Note: the PDK is modified. The flow below ran on ASAP7 with modified .lib files, in which the cells' delays, pin capacitances and power were randomly rescaled. The results are therefore not those of the original ASAP7. The other PDK files (.lef, .gds, wire RC) are unchanged.

===== src/rtl/s6_seq.sv =====
// Multi-cycle z = ((a % c) == zero) ? c + 1 : a - 1, using a restoring divider
// that retires one quotient bit per cycle behind a start/done handshake.
module s6_seq #(
   parameter int DATAWIDTH = 64
) (
   input  logic                        clk,
   input  logic                        rst,
   input  logic                        start,
   input  logic signed [DATAWIDTH-1:0] a,
   input  logic signed [DATAWIDTH-1:0] c,
   input  logic signed [DATAWIDTH-1:0] zero,
   output logic                        busy,
   output logic                        done,
   output logic signed [DATAWIDTH-1:0] z
);

   localparam int CW = (DATAWIDTH > 1) ? $clog2(DATAWIDTH) : 1;
   localparam logic signed [DATAWIDTH-1:0] ONE = {{(DATAWIDTH-1){1'b0}}, 1'b1};

   typedef enum logic [1:0] {
      IDLE = 2'd0,
      DIV  = 2'd1,
      SIGN = 2'd2,
      OUT  = 2'd3
   } state_t;

   state_t state, state_nxt;

   logic signed [DATAWIDTH-1:0] a_l, c_l, zero_l;
   logic        [DATAWIDTH-1:0] mag_a, mag_c, rem, rem_step, diff;
   logic        [DATAWIDTH:0]   shifted;
   logic        [CW-1:0]        cnt;
   logic signed [DATAWIDTH-1:0] rem_s, z_next;

   // |v| as an unsigned value; the most negative input maps to 2^(N-1) without overflow.
   function automatic logic [DATAWIDTH-1:0] magnitude(input logic signed [DATAWIDTH-1:0] v);
      logic [DATAWIDTH-1:0] u;
      u = v;
      return v[DATAWIDTH-1] ? (~u + ONE) : u;
   endfunction

   // Truncating remainder: sign follows the dividend; a zero divisor yields the dividend.
   function automatic logic signed [DATAWIDTH-1:0] signed_rem(
      input logic signed [DATAWIDTH-1:0] dividend,
      input logic signed [DATAWIDTH-1:0] divisor,
      input logic        [DATAWIDTH-1:0] r
   );
      if (divisor == '0) return dividend;
      if (dividend[DATAWIDTH-1]) return $signed(~r + ONE);
      return $signed(r);
   endfunction

   always_ff @(posedge clk) begin
      if (!rst) state <= IDLE;
      else      state <= state_nxt;
   end

   always_comb begin
      state_nxt = state;
      busy      = 1'b1;
      done      = 1'b0;
      case (state)
         IDLE: begin
            busy = 1'b0;
            if (start) state_nxt = DIV;
         end
         DIV:     if (cnt == '0) state_nxt = SIGN;
         SIGN:    state_nxt = OUT;
         OUT: begin
            done      = 1'b1;
            state_nxt = IDLE;
         end
         default: state_nxt = IDLE;
      endcase
   end

   // Restoring step: the partial remainder stays below |c|, so the low N bits of
   // the difference are exact whenever the subtraction is taken.
   always_comb begin
      shifted  = {rem, mag_a[cnt]};
      diff     = shifted[DATAWIDTH-1:0] - mag_c;
      rem_step = (shifted >= {1'b0, mag_c}) ? diff : shifted[DATAWIDTH-1:0];
      rem_s    = signed_rem(a_l, c_l, rem);
      z_next   = (rem_s == zero_l) ? (c_l + ONE) : (a_l - ONE);
   end

   always_ff @(posedge clk) begin
      if (!rst) begin
         a_l    <= '0;
         c_l    <= '0;
         zero_l <= '0;
         mag_a  <= '0;
         mag_c  <= '0;
         rem    <= '0;
         cnt    <= '0;
         z      <= '0;
      end else begin
         case (state)
            IDLE: begin
               if (start) begin
                  a_l    <= a;
                  c_l    <= c;
                  zero_l <= zero;
                  mag_a  <= magnitude(a);
                  mag_c  <= magnitude(c);
                  rem    <= '0;
                  cnt    <= CW'(DATAWIDTH - 1);
               end
            end
            DIV: begin
               rem <= rem_step;
               cnt <= cnt - CW'(1);
            end
            SIGN:    z <= z_next;
            default: ;
         endcase
      end
   end

endmodule


===== config.mk =====
export PLATFORM = asap7
export DESIGN_NAME = s6_seq
export DESIGN_NICKNAME = d
export VERILOG_FILES = /design/src/rtl/s6_seq.sv
export SDC_FILE = /design/constraint.sdc
export NUM_CORES = 2
export LEC_CHECK = 0
export BC_NLDM_LIB_FILES = /design/modified/asap7sc7p5t_AO_RVT_FF_nldm_211120.lib /design/modified/asap7sc7p5t_INVBUF_RVT_FF_nldm_220122.lib /design/modified/asap7sc7p5t_OA_RVT_FF_nldm_211120.lib /design/modified/asap7sc7p5t_SIMPLE_RVT_FF_nldm_211120.lib /design/modified/asap7sc7p5t_SEQ_RVT_FF_nldm_220123.lib
export BUFFER_PORTS_ARGS = -buffer_cell BUFx2_ASAP7_75t_R
export CAP_MARGIN = 20
export CORE_MARGIN = 2
export CORE_UTILIZATION = 65
export CORNER = BC
export DETAILED_ROUTE_END_ITERATION = 10
export PLACE_DENSITY = 0.9
export SLEW_MARGIN = 0
export SYNTH_ARGS = -nofsm -noshare
export SYNTH_HDL_FRONTEND = slang
export SYNTH_SLANG_ARGS = --single-unit

===== constraint.sdc =====
# times in ps, capacitances in fF
create_clock -name clk -period 950 [get_ports clk]
set_clock_uncertainty 10 [all_clocks]
set_input_delay 95 -clock clk [delete_from_list [all_inputs] [get_ports clk]]
set_output_delay 95 -clock clk [all_outputs]
set_load 3 [all_outputs]

===== asap7_excerpts/config.mk =====
# From asap7/config.mk (excerpt)
# A value set with ?= is a default, which the design's own settings replace.
export DONT_USE_CELLS          = *x1p*_ASAP7* *xp*_ASAP7*
export DONT_USE_CELLS          += SDF* ICG*
export MIN_ROUTING_LAYER       ?= M2
export MIN_CLK_ROUTING_LAYER   ?= M4
export MAX_ROUTING_LAYER       ?= M7

===== asap7_excerpts/tech.lef =====
# From asap7/lef/asap7_tech_1x_201209.lef (excerpt)
LAYER M1
  TYPE ROUTING ;
  DIRECTION VERTICAL ;
  PITCH 0.036 ;
  WIDTH 0.018 ;
END M1
LAYER M2
  TYPE ROUTING ;
  DIRECTION HORIZONTAL ;
  WIDTH 0.018 ;
  PITCH 0.045 0.036 ;
END M2
LAYER M3
  TYPE ROUTING ;
  DIRECTION VERTICAL ;
  PITCH 0.036 ;
  WIDTH 0.018 ;
END M3
LAYER M4
  TYPE ROUTING ;
  DIRECTION HORIZONTAL ;
  PITCH 0.048 ;
  WIDTH 0.024 ;
END M4
LAYER M5
  TYPE ROUTING ;
  DIRECTION VERTICAL ;
  PITCH 0.048 ;
  WIDTH 0.024 ;
END M5
LAYER M6
  TYPE ROUTING ;
  DIRECTION HORIZONTAL ;
  PITCH 0.064 ;
  WIDTH 0.032 ;
END M6
LAYER M7
  TYPE ROUTING ;
  DIRECTION VERTICAL ;
  PITCH 0.064 ;
  WIDTH 0.032 ;
  TYPE ROUTING ;
  DIRECTION VERTICAL ;
END M7
# From asap7/lef/asap7sc7p5t_28_R_1x_220121a.lef (excerpt)
SITE asap7sc7p5t
  CLASS CORE ;
  SIZE 0.054 BY 0.270 ;
END asap7sc7p5t

===== asap7_excerpts/setRC.tcl =====
# From asap7/setRC.tcl (excerpt)
# kohm/um and fF/um, for estimates until the routed wires are extracted.
set_layer_rc -layer M2 -resistance 4.62311E-02 -capacitance 1.84542E-01
set_layer_rc -layer M3 -resistance 3.63251E-02 -capacitance 1.53955E-01
set_layer_rc -layer M4 -resistance 2.03083E-02 -capacitance 1.89434E-01
set_layer_rc -layer M5 -resistance 1.93005E-02 -capacitance 1.71593E-01
set_layer_rc -layer M6 -resistance 1.18619E-02 -capacitance 1.76146E-01
set_layer_rc -layer M7 -resistance 1.25311E-02 -capacitance 1.47030E-01
set_wire_rc -signal -resistance 3.23151E-02 -capacitance 1.73323E-01
set_wire_rc -clock -resistance 5.13971E-02 -capacitance 1.44549E-01

===== asap7_excerpts/modified/cells.lib =====
/* Modified .lib (not the original ASAP7 values) */
/* Excerpt of the modified library that the flow read. Cells: for some kinds of gate, the type with
   the most total area after synthesis. Some cells of the worst setup path after synthesis are
   included. Delay tables are given for some arcs of that path, cut to the rows and columns near its
   slews and loads. Where several tables fit an arc's edges, the slowest sets its delay; tables that
   set no delay on this path are left out. Further tables are examples, with their first few index
   points only. Units and nominal conditions, the same in each file, are given once. Everything else
   is left out. */
/* /design/modified/asap7sc7p5t_AO_RVT_FF_nldm_211120.lib (modified) */
library (asap7sc7p5t_AO_RVT_FF_nldm_211120) {
  delay_model : table_lookup;
  capacitive_load_unit (1,ff);
  leakage_power_unit : "1pW";
  time_unit : "1ps";
  voltage_unit : "1V";
  nom_voltage : 0.77;
  lu_table_template (delay_template_7x7_x1) {
    variable_1 : input_net_transition;
    variable_2 : total_output_net_capacitance;
  }
  cell (AO21x1_ASAP7_75t_R) {
    area : 0.08748;
    leakage_power () {
      value : 95.1375;
    }
    pin (Y) {
      direction : output;
      function : "(A1 * A2) + (B)";
      max_capacitance : 46.08;
    }
    pin (A1) {
      direction : input;
      capacitance : 0.626208;
    }
    pin (A2) {
      direction : input;
      capacitance : 0.640515;
    }
    pin (B) {
      direction : input;
      capacitance : 0.640808;
    }
  }
  cell (AO31x2_ASAP7_75t_R) {
    area : 0.23328;
    pin (Y) {
      direction : output;
      function : "(A1 * A2 * A3) + (B)";
      max_capacitance : 92.16;
      timing () {
        related_pin : "A2";
        timing_sense : positive_unate;
        timing_type : combinational;
        cell_rise (delay_template_7x7_x1) {
          index_1 ("10, 20, 40");
          index_2 ("1.44, 2.88");
          values ( \
            "12.3993, 14.2884", \
            "13.807, 15.7221", \
            "15.8672, 17.7924" \
          );
        }
      }
    }
    pin (A1) {
      direction : input;
      capacitance : 1.24898;
    }
    pin (A2) {
      direction : input;
      capacitance : 1.16925;
    }
    pin (A3) {
      direction : input;
      capacitance : 1.15908;
    }
    pin (B) {
      direction : input;
      capacitance : 1.00593;
    }
  }
}
/* /design/modified/asap7sc7p5t_INVBUF_RVT_FF_nldm_220122.lib (modified) */
library (asap7sc7p5t_INVBUF_RVT_FF_nldm_211120) {
  lu_table_template (delay_template_7x7_x1) {
    variable_1 : input_net_transition;
    variable_2 : total_output_net_capacitance;
  }
  cell (BUFx2_ASAP7_75t_R) {
    area : 0.0729;
    leakage_power () {
      value : 89.588;
    }
    pin (Y) {
      direction : output;
      function : "A";
      max_capacitance : 92.16;
      timing () {
        related_pin : "A";
        timing_sense : positive_unate;
        timing_type : combinational;
        cell_fall (delay_template_7x7_x1) {
          index_1 ("5, 10");
          index_2 ("2.88, 5.76");
          values ( \
            "12.7965, 15.9252", \
            "14.141, 17.2457" \
          );
        }
      }
    }
    pin (A) {
      direction : input;
      capacitance : 0.669369;
    }
  }
  cell (INVx1_ASAP7_75t_R) {
    area : 0.04374;
    leakage_power () {
      value : 34.5732;
    }
    pin (Y) {
      direction : output;
      function : "!A";
      max_capacitance : 46.08;
      timing () {
        related_pin : "A";
        timing_sense : negative_unate;
        timing_type : combinational;
        cell_fall (delay_template_7x7_x1) {
          index_1 ("20, 40, 80, 160");
          index_2 ("0.72, 1.44");
          values ( \
            "7.29257, 9.957", \
            "9.164, 12.7564", \
            "11.374, 16.1945", \
            "13.7629, 20.1928" \
          );
        }
      }
    }
    pin (A) {
      direction : input;
      capacitance : 0.854645;
    }
  }
}
/* /design/modified/asap7sc7p5t_OA_RVT_FF_nldm_211120.lib (modified) */
library (asap7sc7p5t_OA_RVT_FF_nldm_211120) {
  lu_table_template (delay_template_7x7_x1) {
    variable_1 : input_net_transition;
    variable_2 : total_output_net_capacitance;
  }
  power_lut_template (power_template_7x7_x1) {
    variable_1 : input_transition_time;
    variable_2 : total_output_net_capacitance;
  }
  cell (OA211x2_ASAP7_75t_R) {
    area : 0.11664;
    leakage_power () {
      value : 93.3895;
    }
    pin (Y) {
      direction : output;
      function : "(A1 * B * C) + (A2 * B * C)";
      max_capacitance : 92.16;
      internal_power () {
        related_pin : "C";
        when : "(!A1 * A2 * B)";
        rise_power (power_template_7x7_x1) {
          index_1 ("5, 10");
          index_2 ("1.44, 2.88");
          values ( \
            "0.290245, 0.297833", \
            "0.287554, 0.294884" \
          );
        }
      }
    }
    pin (A1) {
      direction : input;
      capacitance : 0.551989;
    }
    pin (A2) {
      direction : input;
      capacitance : 0.581827;
    }
    pin (B) {
      direction : input;
      capacitance : 0.445757;
    }
    pin (C) {
      direction : input;
      capacitance : 0.456206;
    }
  }
  cell (OA31x2_ASAP7_75t_R) {
    area : 0.2187;
    pin (Y) {
      direction : output;
      function : "(A1 * B1) + (A2 * B1) + (A3 * B1)";
      max_capacitance : 92.16;
      timing () {
        related_pin : "A2";
        timing_sense : positive_unate;
        timing_type : combinational;
        cell_fall (delay_template_7x7_x1) {
          index_1 ("5, 10");
          index_2 ("1.44, 2.88, 5.76, 11.52");
          values ( \
            "14.8837, 17.1107, 20.7847, 27.2026", \
            "15.8742, 18.0933, 21.7741, 28.192" \
          );
        }
      }
    }
    pin (A1) {
      direction : input;
      capacitance : 0.996396;
    }
    pin (A2) {
      direction : input;
      capacitance : 1.00079;
    }
    pin (A3) {
      direction : input;
      capacitance : 1.18186;
    }
    pin (B1) {
      direction : input;
      capacitance : 0.567287;
    }
  }
}
/* /design/modified/asap7sc7p5t_SIMPLE_RVT_FF_nldm_211120.lib (modified) */
library (asap7sc7p5t_SIMPLE_RVT_FF_nldm_250407) {
  lu_table_template (delay_template_7x7) {
    variable_1 : input_net_transition;
    variable_2 : total_output_net_capacitance;
  }
  power_lut_template (power_template_7x7) {
    variable_1 : input_transition_time;
    variable_2 : total_output_net_capacitance;
  }
  cell (AND2x2_ASAP7_75t_R) {
    area : 0.08748;
    cell_leakage_power : 74.9394;
    leakage_power () {
      value : 74.9394;
    }
    pin (Y) {
      direction : output;
      function : "(A * B)";
      max_capacitance : 92.16;
      timing () {
        related_pin : "A";
        timing_sense : positive_unate;
        timing_type : combinational;
        cell_rise (delay_template_7x7) {
          index_1 ("10, 20");
          index_2 ("2.88, 5.76, 11.52");
          values ( \
            "14.154, 17.527, 23.7046", \
            "15.5264, 18.9095, 25.0956" \
          );
        }
      }
    }
    pin (A) {
      direction : input;
      capacitance : 0.644701;
    }
    pin (B) {
      direction : input;
      capacitance : 0.657793;
    }
  }
  cell (FAx1_ASAP7_75t_R) {
    area : 0.20412;
    pin (CON) {
      direction : output;
      function : "(!A * !B) + (!A * !CI) + (!B * !CI)";
      max_capacitance : 46.08;
      timing () {
        related_pin : "CI";
        timing_sense : negative_unate;
        timing_type : combinational;
        when : "(!A * B)";
        cell_rise (delay_template_7x7) {
          index_1 ("5, 10");
          index_2 ("0.72, 1.44, 2.88");
          values ( \
            "14.8223, 19.0927, 27.421", \
            "16.3902, 20.6883, 29.0764" \
          );
        }
      }
    }
    pin (SN) {
      direction : output;
      function : "(A * B * !CI) + (A * !B * CI) + (!A * B * CI) + (!A * !B * !CI)";
      max_capacitance : 46.08;
    }
    pin (A) {
      direction : input;
      capacitance : 2.12501;
    }
    pin (B) {
      direction : input;
      capacitance : 2.33166;
    }
    pin (CI) {
      direction : input;
      capacitance : 1.71734;
    }
  }
  cell (MAJx2_ASAP7_75t_R) {
    area : 0.13122;
    cell_leakage_power : 82.0775;
    leakage_power () {
      value : 82.0775;
    }
    pin (Y) {
      direction : output;
      function : "(A * B) + (A * C) + (B * C)";
      max_capacitance : 92.16;
    }
    pin (A) {
      direction : input;
      capacitance : 0.686493;
    }
    pin (B) {
      direction : input;
      capacitance : 1.30073;
    }
    pin (C) {
      direction : input;
      capacitance : 1.12014;
    }
  }
  cell (NAND2x1_ASAP7_75t_R) {
    area : 0.08748;
    cell_leakage_power : 62.0694;
    leakage_power () {
      value : 62.0694;
    }
    pin (Y) {
      direction : output;
      function : "(!A) + (!B)";
      max_capacitance : 46.08;
    }
    pin (A) {
      direction : input;
      capacitance : 0.927923;
    }
    pin (B) {
      direction : input;
      capacitance : 0.929273;
    }
  }
  cell (NAND3x1_ASAP7_75t_R) {
    area : 0.16038;
    pin (Y) {
      direction : output;
      function : "(!A) + (!B) + (!C)";
      max_capacitance : 46.08;
      timing () {
        related_pin : "B";
        timing_sense : negative_unate;
        timing_type : combinational;
        cell_rise (delay_template_7x7) {
          index_1 ("10, 20");
          index_2 ("0.72, 1.44, 2.88, 5.76");
          values ( \
            "11.0631, 13.1535, 17.2121, 25.1368", \
            "14.2111, 16.5287, 20.6187, 28.5748" \
          );
        }
      }
    }
    pin (A) {
      direction : input;
      capacitance : 1.22178;
    }
    pin (B) {
      direction : input;
      capacitance : 1.18849;
    }
    pin (C) {
      direction : input;
      capacitance : 1.14673;
    }
  }
  cell (NOR2x1_ASAP7_75t_R) {
    area : 0.08748;
    cell_leakage_power : 45.8729;
    leakage_power () {
      value : 45.8729;
    }
    pin (Y) {
      direction : output;
      function : "(!A * !B)";
      max_capacitance : 46.08;
      timing () {
        related_pin : "B";
        timing_sense : negative_unate;
        timing_type : combinational;
        cell_fall (delay_template_7x7) {
          index_1 ("40, 80");
          index_2 ("1.44, 2.88, 5.76");
          values ( \
            "19.1623, 26.4098, 37.6914", \
            "24.606, 34.1334, 49.0796" \
          );
        }
      }
    }
    pin (A) {
      direction : input;
      capacitance : 1.20928;
    }
    pin (B) {
      direction : input;
      capacitance : 1.22565;
    }
  }
  cell (OR3x1_ASAP7_75t_R) {
    area : 0.08748;
    cell_leakage_power : 56.7892;
    leakage_power () {
      value : 56.7892;
    }
    pin (Y) {
      direction : output;
      function : "(A) + (B) + (C)";
      max_capacitance : 46.08;
    }
    pin (A) {
      direction : input;
      capacitance : 0.588326;
    }
    pin (B) {
      direction : input;
      capacitance : 0.551868;
    }
    pin (C) {
      direction : input;
      capacitance : 0.581641;
    }
  }
  cell (OR4x1_ASAP7_75t_R) {
    area : 0.10206;
    pin (Y) {
      direction : output;
      function : "(A) + (B) + (C) + (D)";
      max_capacitance : 46.08;
      timing () {
        related_pin : "A";
        timing_sense : positive_unate;
        timing_type : combinational;
        cell_fall (delay_template_7x7) {
          index_1 ("5, 10");
          index_2 ("0.72, 1.44");
          values ( \
            "16.0579, 18.1853", \
            "16.8343, 18.9646" \
          );
        }
      }
    }
    pin (A) {
      direction : input;
      capacitance : 0.591237;
    }
    pin (B) {
      direction : input;
      capacitance : 0.552281;
    }
    pin (C) {
      direction : input;
      capacitance : 0.551101;
    }
    pin (D) {
      direction : input;
      capacitance : 0.567399;
    }
  }
  cell (XNOR2x2_ASAP7_75t_R) {
    area : 0.16038;
    cell_leakage_power : 118.861;
    leakage_power () {
      value : 118.861;
    }
    pin (Y) {
      direction : output;
      function : "(A * B) + (!A * !B)";
      max_capacitance : 92.16;
      timing () {
        related_pin : "B";
        timing_sense : non_unate;
        timing_type : combinational;
        cell_rise (delay_template_7x7) {
          index_1 ("5, 10");
          index_2 ("1.44, 2.88, 5.76");
          values ( \
            "18.658, 20.7492, 24.4863", \
            "20.0082, 22.093, 25.8345" \
          );
        }
      }
      internal_power () {
        related_pin : "B";
        rise_power (power_template_7x7) {
          index_1 ("5, 10");
          index_2 ("1.44, 2.88");
          values ( \
            "1.2172, 1.23641", \
            "1.20557, 1.22363" \
          );
        }
      }
    }
    pin (A) {
      direction : input;
      capacitance : 1.22293;
    }
    pin (B) {
      direction : input;
      capacitance : 1.1462;
    }
  }
}
/* /design/modified/asap7sc7p5t_SEQ_RVT_FF_nldm_220123.lib (modified) */
library (asap7sc7p5t_SEQ_RVT_FF_nldm_220123) {
  lu_table_template (delay_template_7x7) {
    variable_1 : input_net_transition;
    variable_2 : total_output_net_capacitance;
  }
  power_lut_template (passive_power_template_7x1) {
    variable_1 : input_transition_time;
  }
  cell (DFFHQNx1_ASAP7_75t_R) {
    area : 0.2916;
    leakage_power () {
      value : 128.093;
    }
    pin (QN) {
      direction : output;
      function : "IQN";
      max_capacitance : 46.08;
      timing () {
        related_pin : "CLK";
        timing_sense : non_unate;
        timing_type : rising_edge;
        cell_rise (delay_template_7x7) {
          index_1 ("5, 10, 20");
          index_2 ("5.76, 11.52");
          values ( \
            "56.8145, 74.3686", \
            "58.5302, 76.0988", \
            "61.3677, 78.9204" \
          );
        }
      }
    }
    pin (CLK) {
      direction : input;
      capacitance : 0.584651;
      internal_power () {
        when : "(!D * !QN)";
        fall_power (passive_power_template_7x1) {
          index_1 ("5, 10");
          values ( \
            "0.58395, 0.579237" \
          );
        }
      }
    }
    pin (D) {
      direction : input;
      capacitance : 0.695912;
    }
    ff (IQN,IQNN) {
      clocked_on : "CLK";
      next_state : "!D";
    }
  }
}

(results with the modified .lib)
# Word level (Yosys, flattened, before mapping)
# Index checks and enable logic that the tools add are counted.
classes:
  addsub: 7
  n_mul: 0
  n_div: 0
  magnitude_cmp: 2
  eq_ne: 6
  shifts: 0
  n_mux: 22
  bitwise: 3
  reduce_logical: 7
ops:
  columns: ["operator", "n"]
  rows:
  - ["$mux 64", 9]
  - ["$add 64x1->64 const B", 3]
  - ["$not 64->64", 3]
  - ["$pmux 64 s2", 1]
  - ["$ge 65x64->1", 1]
  - ["$add 64x2->64 const B", 1]
  - ["$eq 64x64->1", 1]
  - ["$logic_not 64->1", 1]
  - ["$sub 64x2->64 const B", 1]
  - ["$sub 64x64->64", 1]
  - ["$pmux 6 s2", 1]
  - ["$pmux 2 s4", 1]
  - ["$lt 6x7->1 const B", 1]
  - ["$bmux 1 s6", 1]
  - ["$logic_not 6->1", 1]
  - ["$mux 1", 6]
  - ["$mux 6", 1]
  - ["$reduce_and 2->1", 3]
  - ["$sub 6x1->6 const B", 1]
  - ["$eq 2x2->1 const B", 2]
  - ["$mux 2", 2]
  - ["$ne 2x2->1 const B", 2]
  - ["$eq 2x1->1 const B", 1]
  - ["$logic_not 2->1", 1]
  - ["$reduce_bool 2->1", 1]
word_totals:
  ff_bits: 456
  latch_bits: 0
  ram_bits: 0
  rom_bits: 0
  out_inout_bits: 66
  elab_cells: 56
  memories: 0

# Depth between registers and ports, before layout
depth:
  word_depth: 7
  ltp_mapped: 24

# Worst setup path before layout
# Ideal clock, no wire load.
synth_path:
  path_type: "flip-flop to flip-flop"
  start: "register cnt[2]"
  end: "register rem[46]"
  arrival_ps: 418.6
  setup_slack_ps: 504.7
  path_stages_with_launch: 22
  n_path_buf: 1
  synth_period_minus_slack_ps: 445.3
  cell_sequence: "DFFHQNx1 > NOR2x1 > OA211x2 > OR4x1 > AND3x1 > OA31x2 > OR3x1 > BUFx2 > FAx1 > INVx1 > MAJx2 > NAND3x1 > AO31x2 > AO21x1 > AO21x1 > AND2x2 > OA21x2 > OA211x2 > XNOR2x2 > AND2x2 > XNOR2x2 > AO32x1"
synth_between:
  elab_chain_len: 5
  elab_cells_between_ends: 6
synth_rtl:
  columns: ["element", "line_no", "text"]
  rows:
  - ["start: declaration", "32", "logic [CW-1:0] cnt;"]
  - ["start signal: assignment", "107", "cnt <= CW'(DATAWIDTH - 1);"]
  - ["start signal: assignment", "112", "cnt <= cnt - CW'(1);"]
  - ["$bmux 1 s6 (*)", "80", "shifted = {rem, mag_a[cnt]};"]
  - ["$mux 1 (implied by the code) (*)", "80", null]
  - ["$sub 64x64->64 / $ge 65x64->1 (equally long branches)", "81, 82", null]
  - ["$mux 64 (*)", "82", "rem_step = (shifted >= {1'b0, mag_c}) ? diff : shifted[DATAWIDTH-1:0];"]
  - ["$pmux 64 s2 (*)", "98", "case (state)"]
  - ["end signal: assignment", "111", "rem <= rem_step;"]
  - ["end: declaration", "30", "logic [DATAWIDTH-1:0] mag_a, mag_c, rem, rem_step, diff;"]
# Mark *: on every way between the ends. The rest lies on a longest branch, timed or not. The select of a mux whose other input is x is not followed.
# A chain may end at the register's enable or synchronous reset.

# Worst setup path after layout
layout_path:
  start: "register c_l[0]"
  end: "register z[52]"
layout_between:
  elab_chain_len: 5
  elab_cells_between_ends: 6
layout_rtl:
  columns: ["element", "line_no", "text"]
  rows:
  - ["start: declaration", "29", "logic signed [DATAWIDTH-1:0] a_l, c_l, zero_l;"]
  - ["start signal: assignment", "90", "c_l <= '0;"]
  - ["start signal: assignment", "102", "c_l <= c;"]
  - ["branches (longest 4 deep; another with $add 64x2->64)", null, null]
  - ["$mux 64 (*)", "84", "z_next = (rem_s == zero_l) ? (c_l + ONE) : (a_l - ONE);"]
  - ["end signal: assignment", "114", "SIGN: z <= z_next;"]
  - ["end: declaration", "14", "output logic signed [DATAWIDTH-1:0] z"]
# Every way passes the cells marked *.

# Use of the excerpt's cells after synthesis
synth_cells_by_type:
  columns: ["lib_cell", "n", "area_um2"]
  rows:
  - ["DFFHQNx1", 454, 132.386]
  - ["XNOR2x2", 328, 52.605]
  - ["OA211x2", 374, 43.623]
  - ["NAND2x1", 409, 35.779]
  - ["AND2x2", 287, 25.107]
  - ["AO21x1", 258, 22.570]
  - ["BUFx2", 274, 19.975]
  - ["OR3x1", 189, 16.534]
  - ["INVx1", 226, 9.885]
  - ["OR4x1", 68, 6.940]
  - ["MAJx2", 44, 5.774]
  - ["NOR2x1", 46, 4.024]
  - ["OA31x2", 17, 3.718]
  - ["AO31x2", 14, 3.266]
  - ["NAND3x1", 13, 2.085]
  - ["FAx1", 1, 0.204]
  - ["other types (26)", 1038, 118.900]
  - ["total", 4040, 503.374]

# Slew, load and delay along the worst setup path after synthesis
# Ideal clock, no wire load.
synth_path_start:
  path_type: "flip-flop to flip-flop"
  launch_clock_arrival_ps: 0.0
synth_arcs:
  columns: ["lib_cell", "pins", "edge_in_out", "input_transition_ps", "fanout", "output_load_fF", "arc_delay_ps"]
  rows:
  - ["DFFHQNx1", "CLK->QN", "rise->rise", 0.0, 7, 5.95, 55.7]
  - ["NOR2x1", "B->Y", "rise->fall", 47.3, 7, 3.65, 31.0]
  - ["OA211x2", "B->Y", "fall->fall", 38.2, 1, 0.59, 30.8]
  - ["OR4x1", "A->Y", "fall->fall", 8.0, 1, 0.72, 16.5]
  - ["AND3x1", "C->Y", "fall->fall", 7.3, 1, 1.00, 10.1]
  - ["OA31x2", "A2->Y", "fall->fall", 6.1, 4, 3.07, 17.6]
  - ["OR3x1", "B->Y", "fall->fall", 12.6, 1, 0.67, 15.3]
  - ["BUFx2", "A->Y", "fall->fall", 6.4, 4, 3.39, 13.7]
  - ["FAx1", "CI->CON", "fall->rise", 9.6, 2, 2.00, 23.8]
  - ["INVx1", "A->Y", "rise->fall", 45.3, 1, 1.12, 11.5]
  - ["MAJx2", "C->Y", "fall->fall", 14.7, 2, 2.27, 25.8]
  - ["NAND3x1", "B->Y", "fall->rise", 12.7, 2, 2.36, 16.7]
  - ["AO31x2", "A2->Y", "rise->rise", 25.5, 2, 1.55, 14.5]
  - ["AO21x1", "A1->Y", "rise->rise", 7.5, 2, 1.27, 10.7]
  - ["AO21x1", "A1->Y", "rise->rise", 8.2, 3, 1.90, 12.2]
  - ["AND2x2", "A->Y", "rise->rise", 10.7, 4, 3.58, 15.1]
  - ["OA21x2", "A1->Y", "rise->rise", 11.5, 3, 2.36, 17.0]
  - ["OA211x2", "A1->Y", "rise->rise", 10.0, 1, 1.15, 17.8]
  - ["XNOR2x2", "B->Y", "rise->fall", 8.2, 1, 0.66, 22.0]
  - ["AND2x2", "B->Y", "fall->fall", 6.6, 1, 1.04, 10.8]
  - ["XNOR2x2", "B->Y", "fall->rise", 5.0, 1, 0.52, 17.3]
  - ["AO32x1", "A3->Y", "rise->rise", 6.3, 1, 0.70, 12.7]
synth_path_end:
  arrival_ps: 418.6
  t_required_ps: 923.3
  setup_slack_ps: 504.7

(results with the modified .lib)
==> impl_results.rst <==
.. list-table::
   :header-rows: 1

   * - Metric
     - Value
   * - Count of clock tree sinks
     - 454
   * - Antenna cell count
     - 0
   * - Sequential share of power
     - 0.191
   * - Number of global-route vias before repair
     - 34,351
   * - Number of port buffers
     - 260
   * - Switching power
     - 1.93 mW
   * - Arrival time at the worst endpoint
     - 609 ps
   * - Final-report setup violation count
     - 0
   * - Share of Yosys cell area claimed by the top area cell type
     - 0.263
   * - Post-layout nets
     - 4,262
   * - Total wire length after detailed routing
     - 14.6 mm
   * - Number of hold buffers added after CTS
     - 0
   * - Tightest Pin Transition
     - 289 ps
   * - DIE HEIGHT
     - 31.8 um
   * - Routed length on M3
     - 6.63 mm
   * - Die width
     - 31.8 um
   * - Worst hold path type
     - input port to register
   * - Via count
     - 40,740
   * - Total cell area at the placement stage
     - 512 sq um
   * - DRT antenna net count
     - 0
   * - Pin count of the biggest net entering global routing
     - 164
   * - Status
     - finished, final reports clean
   * - Area grow syn2layout
     - 3.63%
   * - Mean number of vias per cell
     - 9.39
   * - First-iteration detailed-routing DRC count
     - 1,436
   * - Mapped Area
     - 503 sq um
   * - Count of TritonRoute iterations in the first routing pass
     - 4
   * - Number of maximum-capacitance constraint violations
     - 0
   * - Setup slack of the critical path after layout
     - 383 ps
   * - Gate Count Post-Synth
     - 4,040
   * - Switch share
     - 0.434
   * - Main area contributors after synthesis
     - DFFHQNx1_ASAP7_75t_R (26%), XNOR2x2_ASAP7_75t_R (10%), OA211x2_ASAP7_75t_R (8.7%)
   * - Starting density of the core
     - 0.659
   * - Final worst hold slack
     - 28.1 ps
   * - Yosys warnings
     - 1
   * - Dpl hpwl
     - 11.4 mm
   * - Fraction of the yosys area taken by sequential cells
     - 0.263
   * - RR Startpoint
     - c_l[0]$_SDFFE_PN0P_
   * - Final RePlAce weighted congestion
     - 0.694
   * - Period utilisation layout
     - 0.597
   * - Worst path required time
     - 992 ps
   * - Flip-flop and latch count after synthesis
     - 454
   * - Internal power summed over all cells
     - 2.53 mW
   * - Number of pins exceeding their max-slew limit in the final report
     - 0
   * - Sum of internal, switching and leakage power
     - 4.46 mW
   * - Number of distinct standard cells referenced by the synthesized netlist
     - 42
   * - TritonCTS clock tree
     - done
   * - Finished layout cell area
     - 522 sq um
   * - Number of resized instances in the post-cts repair step
     - 0
   * - Max Root-Sink Buffers
     - 3
   * - Total Neg Setup Slack
     - 0 ps
   * - Beginning of the worst hold path
     - zero[1]
   * - Critical path startpoint
     - c_l[0]$_SDFFE_PN0P_
   * - Tightest slew margin relative to the limit
     - 0.0982
   * - Post-CTS Setup Repair Bufs
     - 0
   * - IO Count
     - 261
   * - Residual DRC count
     - 0
   * - Largest vdd supply drop
     - 6340 uV
   * - CP Cell Sequence
     - AND4x1 > AND2x2 > AND5x2 > AND3x1 > OA21x2 > XNOR2x2 > AND5x1 > AND5x1 > AND4x1 > AND5x2 > INVx1 > OA211x2 > AOI211x1
   * - Startpoint class of the critical path
     - register
   * - Most area-hungry cell type in the Yosys netlist
     - DFFHQNx1_ASAP7_75t_R
   * - Critical Path Max Stage Delay
     - 85 ps
   * - Endpoint kind of the worst setup timing path
     - register
   * - Fmax
     - 1760 MHz
   * - Wire per inst
     - 3.37 um
   * - Total overflow reported by the global router
     - 0
   * - M2 wire length
     - 4.32 mm
   * - Post-synthesis net count
     - 4,236
   * - First-pass GRT wire length
     - 20.7 mm
   * - Share of post-route cells with drive strength above 1
     - 0.440
   * - Combinational cell fraction of total power
     - 0.681
   * - Row count
     - 102
   * - Clock H-tree levels
     - 1
   * - Setup Slack @ Placement
     - 391 ps
   * - Die Footprint
     - 1010 sq um
   * - Post-synthesis average cell area
     - 0.125 sq um
   * - Crit path time final
     - 567 ps
   * - Reg clk slew, reported paths
     - 18 ps
   * - Routed M4 length
     - 2.81 mm
   * - Area of the placeable core
     - 764 sq um
   * - Skew-Pair Late Insertion Delay
     - 69 ps
   * - Hold violation total from the final report
     - 0
   * - Clock Tree Root
     - BUFx8_ASAP7_75t_R
   * - Leak
     - 330 nW
   * - Number of clock buffers inserted by TritonCTS
     - 23
   * - GRT Overall Usage
     - 0.164
   * - Crit Path Max Fanout
     - 39
   * - Worst setup path category
     - register to register
   * - Clock power share
     - 0.128
   * - Power density over the cells
     - 8550 nW/um^2
   * - RSZ-0062 raised after global routing
     - no
   * - Cell at the slowest stage of the critical path
     - DFFHQNx1_ASAP7_75t_R
## synthesized netlist by cell type, drive strengths merged
| master | instances |
|---|---|
| OR2 | 113 |
| INV | 226 |
| AND3 | 181 |
| AO222 | 2 |
| AO32 | 63 |
| FA | 1 |
| NOR2 | 46 |
| OAI21 | 65 |
| AO31 | 14 |
| AO22 | 11 |
| AO21 | 258 |
| NOR3 | 13 |
| OR5 | 25 |
| OA31 | 17 |
| AND5 | 44 |
| OAI22 | 9 |
| MAJ | 44 |
| AND4 | 93 |
| OA22 | 1 |
| OA221 | 1 |
| AO211 | 3 |
| AOI21 | 60 |
| OA33 | 1 |
| OR3 | 189 |
| NAND2 | 409 |
| AOI221 | 6 |
| OA21 | 173 |
| AND2 | 287 |
| OA222 | 1 |
| AO221 | 14 |
| NAND3 | 13 |
| AOI22 | 1 |
| DFFHQN | 454 |
| XNOR2 | 328 |
| OR4 | 68 |
| BUF | 277 |
| XOR2 | 111 |
| AO33 | 2 |
| OA211 | 374 |
| AOI211 | 42 |
## cells by family after synthesis
| kind of cell | count (synthesis) | synth area share |
|---|---|---|
| AO/OA/AOI/OAI | 1118 | 0.255 |
| XOR/XNOR | 439 | 0.140 |
| adder cells (fa/ha/maj) | 45 | 0.0119 |
| buffers and inverters | 503 | 0.0598 |
| flip-flops | 454 | 0.263 |
| AND/OR/NAND/NOR | 1481 | 0.270 |
## power groups by stage
stage                     Combinational, mW  Sequential [mW]  Clock [mW]
after floorplan                        2.70            0.789           0
after global placement                 2.91            0.861           0
after detailed placement               2.96            0.862           0
after CTS                              2.97            0.845       0.564
after global routing                   3.10            0.852       0.582
final                                  3.04            0.851       0.572
## cells in the final DEF, fill, tap and decap left out, types with 3 or more instances in the layout
cell type	instances
NOR3x1_ASAP7_75t_R	13
AOI221x1_ASAP7_75t_R	6
AO21x1_ASAP7_75t_R	258
AO22x1_ASAP7_75t_R	11
OR5x1_ASAP7_75t_R	25
INVx1_ASAP7_75t_R	225
OAI22x1_ASAP7_75t_R	9
AO31x2_ASAP7_75t_R	14
OAI21x1_ASAP7_75t_R	65
AND3x1_ASAP7_75t_R	180
XNOR2x2_ASAP7_75t_R	328
NAND3x1_ASAP7_75t_R	13
AO221x1_ASAP7_75t_R	14
OR3x1_ASAP7_75t_R	188
OR2x2_ASAP7_75t_R	113
AOI21x1_ASAP7_75t_R	60
AND2x2_ASAP7_75t_R	287
AND4x1_ASAP7_75t_R	93
BUFx6f_ASAP7_75t_R	5
XOR2x2_ASAP7_75t_R	111
NAND2x1_ASAP7_75t_R	408
BUFx3_ASAP7_75t_R	8
MAJx2_ASAP7_75t_R	44
BUFx8_ASAP7_75t_R	7
BUFx2_ASAP7_75t_R	265
AND5x1_ASAP7_75t_R	42
NOR2x1_ASAP7_75t_R	46
INVx2_ASAP7_75t_R	5
AO211x2_ASAP7_75t_R	3
DFFHQNx1_ASAP7_75t_R	453
OA21x2_ASAP7_75t_R	173
OA211x2_ASAP7_75t_R	374
BUFx16f_ASAP7_75t_R	24
OA31x2_ASAP7_75t_R	17
OR4x1_ASAP7_75t_R	68
AO32x1_ASAP7_75t_R	63
AOI211x1_ASAP7_75t_R	42
## registers in the layout, summed over array words and instances, names as in the netlist
signal / cells
cnt: 6
rem: 64
mag_a: 63
a_l: 64
state: 2
c_l: 64
mag_c: 63
z: 64
zero_l: 64
## through the flow
step / instances / util
global placement: 4291 / 0.669
CTS: 4337 / 0.682
detailed placement: 4296 / 0.670
floorplan: 4040 / -
global route: 4338 / 0.682
finish: 4338 / 0.682
## critical path: cells and delay by family, from the launching register on
kind | cells | cell delay [ps]
simple gates | 8 | 245
buf+inv | 1 | 80
xor+xnor | 1 | 19
flops | 1 | 85
compound gates | 3 | 81
## cell type report
type                       count  area [sq um]
clock buffer                  34          8.40
clock inverter                 7         0.729
fill                        3857           243
inverter                     226          9.90
multi-input combinational   3083           341
sequential                   454           132
tap                          256          7.46
timing repair buffer         278          21.8
## final timing paths
kind | endpoint | slack [ps] | cells past startpoint
min | zero_l[1]$_SDFFE_PN0P_ | 28 | 2
max reg2reg | z[52]$_SDFFE_PN0P_ | 383 | 13
min reg2reg | z[54]$_SDFFE_PN0P_ | 31 | 1
max | z[52]$_SDFFE_PN0P_ | 383 | 13
## per-layer routing
metal | GRT usage | share of wire | up-vias
M7 | 0 | 0 | -
M6 | 0.000483 | 0.0023 | 0
M5 | 0.0544 | 0.056 | 32
M4 | 0.0704 | 0.19 | 546
M3 | 0.316 | 0.45 | 4271
M2 | 0.365 | 0.30 | 21465
M1 | - | - | 14426
Note: power is estimated with default switching activity, not from simulation.
